## src/rtl/if_fetch_unit_pkg.sv

```systemverilog
// if_fetch_unit_pkg: shared pipeline widths, PC step, flush word and fetch FSM states
package if_fetch_unit_pkg;
  localparam int INSTR_W = 32;
  localparam int ADDR_W = 32;
  localparam logic [ADDR_W-1:0] PC_INC = 32'd4;
  localparam logic [INSTR_W-1:0] FLUSH_INSTR_DEF = 32'd0;
  typedef enum logic {BOOT, RUN} fetch_state_e;
endpackage

```

## src/rtl/if_fetch_unit_if_id_reg.sv

```systemverilog
// if_id_reg: IF/ID pipeline register with hold (freeze) and bubble-insert (flush)
module if_id_reg
  import if_fetch_unit_pkg::*;
#(
  parameter logic [INSTR_W-1:0] FLUSH_INSTR = FLUSH_INSTR_DEF
) (
  input  logic               clk,
  input  logic               rst,
  input  logic               freeze,
  input  logic               flush,
  input  logic [ADDR_W-1:0]  pc_in,
  input  logic [INSTR_W-1:0] instr_in,
  output logic [ADDR_W-1:0]  pc,
  output logic [INSTR_W-1:0] instr,
  output logic               valid
);
  // reset and flush both load a bubble; freeze holds; otherwise capture the fetch
  always_ff @(posedge clk)
    if (rst || flush) begin
      pc    <= '0;
      instr <= FLUSH_INSTR;
      valid <= 1'b0;
    end else if (!freeze) begin
      pc    <= pc_in;
      instr <= instr_in;
      valid <= 1'b1;
    end
endmodule

```

## src/rtl/if_fetch_unit.sv

```systemverilog
// if_fetch_unit: PC, next-PC selection, IF/ID capture, fetch statistics and boot FSM
module if_fetch_unit
  import if_fetch_unit_pkg::*;
#(
  parameter logic [ADDR_W-1:0]  RESET_PC    = 32'd0,
  parameter logic [INSTR_W-1:0] FLUSH_INSTR = FLUSH_INSTR_DEF
) (
  input  logic               clk,
  input  logic               rst,
  input  logic               freeze,
  input  logic               branch_taken,
  input  logic [ADDR_W-1:0]  branch_addr,
  input  logic [INSTR_W-1:0] imem_instr,
  output logic [ADDR_W-1:0]  imem_addr,
  output logic [ADDR_W-1:0]  if_id_pc,
  output logic [INSTR_W-1:0] if_id_instr,
  output logic               if_id_valid,
  output logic [31:0]        fetch_count,
  output logic [15:0]        flush_count,
  output logic               misalign_err
);
  fetch_state_e state, state_n;
  logic [ADDR_W-1:0] pc, pc_plus;
  logic reg_valid, advance;
  assign pc_plus   = pc + PC_INC;
  assign advance   = !branch_taken && !freeze;
  assign imem_addr = pc;
  // PC register: redirect beats freeze; the target is forced word-aligned
  always_ff @(posedge clk)
    if (rst) pc <= RESET_PC;
    else if (branch_taken) pc <= {branch_addr[ADDR_W-1:2], 2'b00};
    else if (!freeze) pc <= pc_plus;
  // saturating statistics and sticky misalignment flag
  always_ff @(posedge clk)
    if (rst) begin
      fetch_count  <= '0;
      flush_count  <= '0;
      misalign_err <= 1'b0;
    end else begin
      if (advance && fetch_count != '1) fetch_count <= fetch_count + 32'd1;
      if (branch_taken && flush_count != '1) flush_count <= flush_count + 16'd1;
      if (branch_taken && branch_addr[1:0] != 2'b00) misalign_err <= 1'b1;
    end
  // boot FSM state register
  always_ff @(posedge clk) state <= rst ? BOOT : state_n;
  // any non-reset edge leaves BOOT; only reset returns there
  always_comb state_n = (state == BOOT) ? RUN : state;
  assign if_id_valid = reg_valid && (state == RUN);
  if_id_reg #(.FLUSH_INSTR(FLUSH_INSTR)) u_if_id (
    .clk(clk), .rst(rst), .freeze(freeze), .flush(branch_taken),
    .pc_in(pc_plus), .instr_in(imem_instr),
    .pc(if_id_pc), .instr(if_id_instr), .valid(reg_valid)
  );
endmodule
```

## config.mk

```make
export PLATFORM = asap7
export DESIGN_NAME = if_fetch_unit
export DESIGN_NICKNAME = d
export VERILOG_FILES = /design/src/rtl/if_fetch_unit_pkg.sv /design/src/rtl/if_fetch_unit_if_id_reg.sv /design/src/rtl/if_fetch_unit.sv
export SDC_FILE = /design/constraint.sdc
export NUM_CORES = 1
export LEC_CHECK = 0
export BUFFER_PORTS_ARGS = -buffer_cell BUFx2_ASAP7_75t_R
export CORE_ASPECT_RATIO = 1.75
export CORE_UTILIZATION = 35
export CORNER = TC
export CTS_BUF_LIST = BUFx16f_ASAP7_75t_R
export DETAILED_ROUTE_END_ITERATION = 8
export SYNTH_ARGS = -nofsm -noshare
export SYNTH_HDL_FRONTEND = slang
export SYNTH_SLANG_ARGS = --single-unit
```

## constraint.sdc

```tcl
# times in ps, capacitances in fF
create_clock -name clk -period 850 [get_ports clk]
set_input_delay 127.5 -clock clk [delete_from_list [all_inputs] [get_ports clk]]
set_output_delay 127.5 -clock clk [all_outputs]
set_load 10 [all_outputs]
```

==> qor.csv, run 1 <==
stage;metric;value;unit
synth;syn_area_per_cell;0.122;sq um
power;p_int;0.383;mW
synth;synthXorXnorAreaFrac;2.75;%
setup_path;timing.reg2reg.setup_slack;459;ps
job;drv_cap;0;
sta;clock_skew;8.69;ps
grt;grt_usage;8.89;%
setup_path;worstSetupEndpointType;flop;
placement;hpwl;2030;um
sta;fin_crit_sh;50.5;%
setup_path;crit_type;input port to flop;
sta;fin_crit;429;ps
drt;wl_m3;1410;um
final_layout;instances_no_fill;1216;
drt;wl_per_cell;2.28;um
grt;grt_pass1_vias;7733;
placement;dp_cells;1186;
drt;vias;8277;
setup_path;setup.worst_path.start;rst;
drt;drc;0;
floorplanning;die-area;376;sq um
floorplanning;die_w;15.1;um
synth;synthAdderAreaFrac;0;%
setup_path;worstPathRequired;901;ps
setup_path;critPathMaxStageDelay;125;ps
setup_path;worstPathMaxFanout;39;
clock_tree;clkSlewWorstSetupHoldPaths;11;ps
clock_tree;clock-root-buffer;BUFx16f;
synth;yosys_register_bits;143;
floorplanning;die_y;24.9;um
sta;final_max_slew_viol_count;0;
drt;drt_iter0_drc;154;
synth;synthSimpleGateAreaFrac;26.9;%
floorplanning;row_count;84;
power;powerDensity;4140;nW/um^2
worst_hold_path;worstHoldPathCells;1;
synth;synthArstFlopShare;0;%
sta;final-hold-violation-count;0;
setup_path;r2r_start;imem_addr[2]$_SDFFE_PP0P_;
power;power.total;0.530;mW
final_layout;multi_input_area;52.0;sq um
synth;synth_flop_cell;DFFHQNx1;
power;pwr-share-seq;40.5;%
grt;grt_pass1_wl;4180;um
synth;synth_comb_area_leader;simple AND/OR/NAND/NOR gates;
setup_path;path_cells;BUFx2, NOR2x1, BUFx3, OA211x2;
final_layout;final_cell_mix;BUFx2 (208), INVx1 (152), DFFHQNx1 (143), OR3x1 (56), OA211x2 (50);
clock_tree;cts_buffer_depth;2;
drt;antenna_left;0;
clock_tree;cts_tree;done;
final_layout;register_area;41.7;sq um
setup_path;cp_top_family;buffers and inverters;
power;leakage;120;nW
drt;wl_m4;259;um
sta;fmax;2330;MHz
worst_hold_path;hp-start;u_if_id.valid$_SDFFE_PP0N_;
placement;dpl-instance-area;121;sq um
drt;m2_length;1010;um
final_layout;final_core_util;43.3;%
clock_tree;clock_latency;63;ps
setup_path;ff2ff_path_depth;5;
clock_tree;cts_setup_buffers;0;
placement;portBuffers;209;
power;p_comb_share;13.7;%
drt;wirelength;2780;um
clock_tree;ctsHoldBuffers;0;
floorplanning;initial_utilization;35.6;%
clock_tree;cts_sinks;143;
synth;yosysWarningCount;1;
clock_tree;ctsResizeCount;0;
worst_hold_path;holdPathEnd;u_if_id.valid$_SDFFE_PP0N_;
setup_path;crit_slowest_cell;NOR2x1;
drt;drtPass1Iterations;4;
grt;grt_overflow;0;
setup_path;cp.arrival;480;ps
final_layout;final_area;128;sq um
sta;relSlewSlack;32.3;%
setup_path;critPathLaunchType;input port;
final_layout;drive_above_1_share;41.1;%
sta;setup_viol;0;
power;switchingPower;0.146;mW
power;sw_frac_of_total;27.6;%
final_layout;nets;1105;
floorplanning;num_io_pins;214;
final_layout;final_common_cell;BUFx2;
synth;synth_cell_types;32;
worst_hold_path;hp-class;flop to flop;
power;pwr-share-clk;45.8;%
clock_tree;htreeDepth;4;
synth;synth_cells;860;
sta;worstMarginPinSlew;217;ps
clock_tree;cts_buffers;17;
final_layout;n_fill_cell;1521;
final_layout;diodes;0;
synth;ys_seq_area_share;39.7;%
synth;synth_area;105;sq um
setup_path;path_buf_inv;2;
sta;rsz0062_at_grt;false;
synth;synth_compound_area_share;19.9;%
floorplanning;core;295;sq um
grt;grt_max_degree;64;
status;status;finished clean;
setup_path;reg2reg_to;imem_addr[31]$_SDFFE_PP0P_;
placement;gp_congestion;0.536;
final_layout;syn2layout_area_growth;21.9;%
drt;vias_per_cell;6.81;
sta;setup_tns;0;ps
power;ir_worst_vdd;0.00158;V
[synth_stat cells, drive strengths merged (3+ instances only)]
cell type	count	area (sq um)
AOI221	6	1.22
XNOR2	17	2.73
AND4	17	1.74
OA211	50	5.83
AND3	42	3.67
OR5	18	2.10
AO221	3	0.437
AO21	36	3.15
OR4	27	2.76
OAI21	18	2.10
AO32	13	1.52
AND5	4	0.467
AOI21	10	1.17
BUF	60	4.48
AND2	33	2.89
DFFHQN	143	41.7
NAND2	23	2.01
INV	153	6.69
NOR2	29	2.54
OA21	34	3.47
NOR3	6	0.962
AO22	3	0.408
OR3	56	4.90
OR2	48	4.20
AOI211	7	1.22
[metal layers]
layer	part of all wire, %	track usage [%]
M7	0	0
M6	0	0
M5	3.7	2.93
M4	9.3	3.75
M3	51	18.9
M2	36	17.6
[per-stage QoR]
stage                     setup slack, ps  hold WS (ps)
final                                 421          53.4
after floorplan                       485          52.1
after global placement                368          53.3
after global routing                  408          54.8
after detailed placement              367          53.7
after CTS                             428          53.9
[cell type report]
type | instances | share of cell area [%]
multi-input cells | 503 | 40.7
flip-flops and latches | 143 | 32.6
repair buffers | 215 | 12.3
inverters | 153 | 5.25
clock buffers | 18 | 4.51
well taps | 168 | 3.83
clock inverters | 12 | 0.684
tie cells | 4 | 0.137
[cells by family after synthesis]
| logic type | after synthesis |
|---|---|
| buffers and inverters | 213 |
| AOI/OAI and AO/OA | 182 |
| DFF | 143 |
| other | 1 |
| and+or+nand+nor | 303 |
| xor gates and xnor gates | 18 |
[power groups by stage]
stage	Combinational (mW)	Clock, mW	Sequential (mW)
finish	0.0726	0.243	0.214
detailed placement	0.0728	0	0.219
global placement	0.0727	0	0.219
floorplan	0.0586	0	0.218
CTS	0.0731	0.245	0.214
global route	0.0753	0.252	0.214
[sequential cells by signal (all words and copies together), names as in the netlist]
name	flops
flush_count	16
state	1
imem_addr	30
misalign_err	1
fetch_count	32
u_if_id.valid	1
u_if_id.pc	30
u_if_id.instr	32
[worst max path at each step]
stage | depth (start not counted) | endpoint
after floorplan | 6 | fetch_count[26]$_SDFFE_PP0P_
after global placement | 4 | u_if_id.pc[3]$_SDFFE_PP0N_
after detailed placement | 4 | u_if_id.pc[3]$_SDFFE_PP0N_
after CTS | 4 | u_if_id.instr[29]$_SDFFE_PP0N_
after global routing | 4 | u_if_id.pc[3]$_SDFFE_PP0N_
final | 4 | u_if_id.pc[3]$_SDFFE_PP0N_
Note: power is estimated with default switching activity, not from simulation.
==> run 2, diff against run 1 <==
Clock period 850 ps to 418 ps, I/O delays scaled along.
==> run 2 against run 1 <==
Wire length is 1.0% higher. Core utilization rose by 0.34 points. Total power up 100%. Worst setup slack worse by 370 ps. Cell count rose by 1.1%. Critical path depth is 1 higher. Combinational power rose by 110%. Highest routed layer unchanged. Clock skew rose by 0.98 ps. Count of clock-buffer cells in the layout shrank 1.
==> qor.csv, run 2 (synthesis gave the netlist of run 1 again) <==
stage;metric;value;unit
status;status;finished clean;
clock_tree;clkSlewWorstSetupHoldPaths;12;ps
final_layout;syn2layout_area_growth;22.9;%
drt;wl_per_cell;2.28;um
job;drv_cap;0;
power;powerDensity;8250;nW/um^2
setup_path;ff2ff_path_depth;5;
setup_path;timing.reg2reg.setup_slack;49;ps
placement;hpwl;2120;um
clock_tree;cts_tree;done;
setup_path;worstPathRequired;470;ps
final_layout;final_core_util;43.7;%
placement;portBuffers;209;
drt;antenna_left;0;
drt;vias_per_cell;6.76;
sta;rsz0062_at_grt;false;
floorplanning;row_count;84;
clock_tree;cts_buffers;17;
clock_tree;clock_latency;63;ps
grt;grt_pass1_wl;4210;um
final_layout;final_common_cell;BUFx2;
final_layout;drive_above_1_share;41.8;%
clock_tree;ctsHoldBuffers;0;
clock_tree;cts_sinks;143;
setup_path;cp_common_cell;OR5x1;
clock_tree;htreeDepth;4;
setup_path;worstPathMaxFanout;8;
power;ir_worst_vdd;0.00309;V
power;pwr-share-seq;40.9;%
drt;vias;8309;
sta;worstMarginPinSlew;133;ps
sta;fmax;2710;MHz
power;sw_frac_of_total;28.0;%
grt;grt_usage;8.99;%
worst_hold_path;hp-start;branch_addr[6];
grt;grt_overflow;0;
floorplanning;core;295;sq um
power;pwr-share-clk;45.0;%
sta;fin_crit;369;ps
sta;fin_crit_sh;88.3;%
sta;clock_skew;9.67;ps
clock_tree;clock-root-buffer;BUFx16f;
sta;final-hold-violation-count;0;
floorplanning;initial_utilization;35.6;%
drt;m2_length;984;um
floorplanning;die-area;376;sq um
clock_tree;ctsResizeCount;0;
setup_path;path_cells;OR4x1, OR5x1, OR5x1, OA211x2, OR3x1;
sta;relSlewSlack;58.6;%
placement;gp_congestion;0.535;
final_layout;diodes;0;
sta;setup_tns;0;ps
clock_tree;cts_setup_buffers;0;
final_layout;final_cell_mix;BUFx2 (208), INVx1 (152), DFFHQNx1 (143), OR3x1 (56), OA211x2 (50);
setup_path;crit_type;flop to flop;
power;switchingPower;0.298;mW
floorplanning;die_w;15.1;um
drt;drc;0;
final_layout;nets;1117;
setup_path;worstSetupEndpointType;flop;
sta;setup_viol;0;
floorplanning;die_y;24.9;um
setup_path;reg2reg_to;imem_addr[31]$_SDFFE_PP0P_;
setup_path;cp.arrival;421;ps
drt;drtPass1Iterations;4;
final_layout;reg.largest.list;fetch_count: 32 flops, u_if_id.instr: 32 flops;
sta;whs;23.6;ps
drt;wl_m4;260;um
power;p_int;0.766;mW
floorplanning;num_io_pins;214;
drt;wl_m3;1450;um
drt;wirelength;2800;um
clock_tree;cts_buffer_depth;2;
setup_path;r2r_start;imem_addr[17]$_SDFFE_PP0P_;
drt;drt_iter0_drc;177;
power;leakage;122;nW
power;p_comb_share;14.1;%
setup_path;critPathLaunchType;flop;
setup_path;crit_slowest_cell;OR5x1;
worst_hold_path;worstHoldPathCells;3;
sta;final_max_slew_viol_count;0;
worst_hold_path;holdPathEnd;imem_addr[6]$_SDFFE_PP0P_;
grt;grt_pass1_vias;7853;
setup_path;critPathMaxStageDelay;83;ps
grt;grt_max_degree;49;
worst_hold_path;hp-class;input port to flop;
## run 2: cell types whose count changed in the layout (fill, tap and decap cells not counted)
cell     before  now
INVx2         7    9
INVx6         1    3
BUFx6f        0    2
BUFx16f      18   17
INVx5         2    0
BUFx3         7   17
## run 2: final cells by class
class	count	area (sq um)
clock buffers	17	5.45
flip-flops and latches	143	41.7
inverters	153	6.72
well taps	168	4.90
repair buffers	227	16.9
clock inverters	14	1.02
fillers	1601	166
tie cells	4	0.175
multi-input cells	503	52.0
## run 2: worst max path at each step
stage / to / cells past startpoint / slack [ps] / from
floorplan: fetch_count[10]$_SDFFE_PP0P_ / 7 / 66 / fetch_count[10]$_SDFFE_PP0P_
global placement: u_if_id.pc[29]$_SDFFE_PP0N_ / 5 / 62 / imem_addr[17]$_SDFFE_PP0P_
detailed placement: u_if_id.pc[29]$_SDFFE_PP0N_ / 5 / 56 / imem_addr[17]$_SDFFE_PP0P_
CTS: imem_addr[31]$_SDFFE_PP0P_ / 5 / 52 / imem_addr[17]$_SDFFE_PP0P_
global route: imem_addr[31]$_SDFFE_PP0P_ / 5 / 42 / imem_addr[17]$_SDFFE_PP0P_
finish: imem_addr[31]$_SDFFE_PP0P_ / 5 / 49 / imem_addr[17]$_SDFFE_PP0P_
## run 2: per-stage QoR
stage               cell area, sq um  cells  power (mW)  worst slack, ps
CTS                              129   1229        1.07             51.9
detailed placement               122   1198       0.596             55.7
global placement                 122   1198       0.596             61.9
global route                     129   1229        1.09             41.8
floorplan                        105    863       0.562             66.3
finish                           129   1229        1.06             48.7
## run 2: critical path: cells and delay by family, from the launching register on
kind | cells | cell delay, ps
flip-flops | 1 | 70
AND/OR/NAND/NOR | 4 | 243
AO/OA/AOI/OAI | 1 | 45
## run 2: power groups by stage
stage | logic [mW] | clock network, mW | registers (mW)
4_1_cts | 0.151 | 0.486 | 0.435
3_5_place_dp | 0.151 | 0 | 0.445
6_report | 0.150 | 0.479 | 0.435
3_3_place_gp | 0.151 | 0 | 0.445
5_1_grt | 0.156 | 0.499 | 0.435
2_1_floorplan | 0.119 | 0 | 0.442
## run 2: per-layer routing
layer,GRT usage [%],part of all wire (%),vias up
M1,-,-,3296
M2,17.2,35,4443
M3,19.4,52,466
M4,3.60,9.3,104
M5,3.32,3.9,0
M6,0,0,0
M7,0,0,-
==> run 3, diff against run 2 <==
Settings changed: CTS_BUF_LIST BUFx16f_ASAP7_75t_R to default.
==> run 3 against run 2 <==
Hold slack worse by 18 ps. Combinational power hardly changed. Clock skew is 1.7 ps lower. Sequential power hardly changed. Via count is 0.40% lower. Cell count stayed put. Critical path depth stayed put. Critical path type unchanged. Critical endpoint unchanged.
==> qor.csv, run 3 (synthesis gave the netlist of run 1 again) <==
stage;metric;value;unit
drt;drc;0;
placement;portBuffers;209;
power;powerDensity;8420;nW/um^2
clock_tree;cts_sinks;143;
setup_path;path_buf_inv;0;
setup_path;reg2reg_to;imem_addr[31]$_SDFFE_PP0P_;
sta;fmax;2700;MHz
setup_path;crit_slowest_cell;OR5x1;
clock_tree;clock_latency;81;ps
sta;relSlewSlack;58.7;%
placement;dp_slack;55.7;ps
final_layout;diodes;0;
setup_path;cp_top_family;simple AND/OR/NAND/NOR gates;
setup_path;worstPathMaxFanout;8;
grt;grt_max_degree;49;
sta;final_max_slew_viol_count;0;
floorplanning;row_count;84;
grt;grt_pass1_wl;4210;um
setup_path;crit_type;flop to flop;
sta;whs;5.74;ps
setup_path;worstSetupEndpointType;flop;
grt;grt_pass1_vias;7818;
final_layout;nets;1117;
floorplanning;core;295;sq um
final_layout;drive_above_1_share;41.9;%
worst_hold_path;hp-class;input port to flop;
setup_path;worstPathRequired;487;ps
grt;grt_overflow;0;
final_layout;final_common_cell;BUFx2;
clock_tree;cts_setup_buffers;0;
power;ir_worst_vdd;0.00275;V
drt;drtPass1Iterations;4;
setup_path;cp_common_cell;OR5x1;
floorplanning;initial_utilization;35.6;%
sta;clock_skew;8.01;ps
final_layout;syn2layout_area_growth;23.2;%
sta;worstMarginPinSlew;132;ps
sta;finalWorstSetupSlack;47.8;ps
setup_path;cp.arrival;439;ps
drt;wl_per_cell;2.28;um
setup_path;critPathMaxStageDelay;82;ps
final_layout;final_core_util;43.8;%
status;status;finished clean;
final_layout;n_fill_cell;1595;
clock_tree;cts_tree;done;
setup_path;timing.reg2reg.setup_slack;48;ps
sta;rsz0062_at_grt;false;
sta;final-hold-violation-count;0;
floorplanning;die_y;24.9;um
power;power.total;1.09;mW
worst_hold_path;holdPathEnd;imem_addr[12]$_SDFFE_PP0P_;
clock_tree;cts_buffers;17;
placement;gp_congestion;0.535;
clock_tree;clkSlewWorstSetupHoldPaths;13;ps
setup_path;critPathLaunchType;flop;
drt;drt_iter0_drc;155;
worst_hold_path;hp-start;branch_addr[12];
clock_tree;ctsHoldBuffers;0;
grt;grt_usage;8.97;%
sta;fin_crit_sh;88.6;%
drt;vias;8276;
drt;antenna_left;0;
clock_tree;ctsResizeCount;0;
floorplanning;die_w;15.1;um
final_layout;reg.largest.list;fetch_count: 32 flops, u_if_id.instr: 32 flops;
sta;setup_tns;0;ps
setup_path;ff2ff_path_depth;5;
setup_path;path_cells;OR4x1, OR5x1, OR5x1, OA211x2, OR3x1;
placement;hpwl;2120;um
sta;fin_crit;370;ps
sta;setup_viol;0;
setup_path;r2r_start;imem_addr[17]$_SDFFE_PP0P_;
clock_tree;clock-root-buffer;BUFx8;
floorplanning;num_io_pins;214;
floorplanning;die-area;376;sq um
final_layout;final_cell_mix;BUFx2 (209), INVx1 (151), DFFHQNx1 (143), OR3x1 (56), OA211x2 (50);
drt;vias_per_cell;6.73;
clock_tree;cts_buffer_depth;2;
drt;wirelength;2800;um
job;drv_cap;0;
power;leakage;122;nW
worst_hold_path;worstHoldPathCells;2;
clock_tree;htreeDepth;4;
==> run 3: power breakdown <==
part / total [mW] / leakage [nW] / internal [mW] / switching, mW
clock: 0.504 / 10.3 / 0.316 / 0.189
combinational: 0.150 / 80.4 / 0.0527 / 0.0972
sequential: 0.434 / 31.7 / 0.423 / 0.0111
==> run 3: worst max-delay path by stage <==
stage	startpoint	end	cells after the start	slack, ps
5_1_grt	imem_addr[17]$_SDFFE_PP0P_	imem_addr[31]$_SDFFE_PP0P_	5	40
6_report	imem_addr[17]$_SDFFE_PP0P_	imem_addr[31]$_SDFFE_PP0P_	5	48
3_3_place_gp	imem_addr[17]$_SDFFE_PP0P_	u_if_id.pc[29]$_SDFFE_PP0N_	5	62
2_1_floorplan	fetch_count[10]$_SDFFE_PP0P_	fetch_count[10]$_SDFFE_PP0P_	7	66
4_1_cts	imem_addr[17]$_SDFFE_PP0P_	imem_addr[31]$_SDFFE_PP0P_	5	51
3_5_place_dp	imem_addr[17]$_SDFFE_PP0P_	u_if_id.pc[29]$_SDFFE_PP0N_	5	56
==> run 3: per-stage QoR <==
stage	cells	cell area [sq um]
after floorplan	863	105
after global placement	1198	122
after detailed placement	1198	122
after CTS	1229	129
after global routing	1229	129
final	1229	129
==> run 3: per-layer routing <==
layer / track usage, % / vias to the layer above / wire, um
M7: 0 / - / 0
M2: 17.3 / 4453 / 991
M5: 2.93 / 0 / 100
M1: - / 3296 / -
M4: 3.81 / 103 / 254
M6: 0 / 0 / 0
M3: 19.4 / 424 / 1450
==> run 3: area by class of cell <==
type,instances,area [sq um],share of cell area [%]
Tie cell,4,0.175,0.135
Clock buffer,25,6.28,4.86
Tap cell,168,4.90,3.79
Clock inverter,6,0.569,0.440
Sequential cell,143,41.7,32.2
Inverter,153,6.72,5.20
Multi-Input combinational cell,503,52.0,40.2
Timing Repair Buffer,227,16.9,13.1
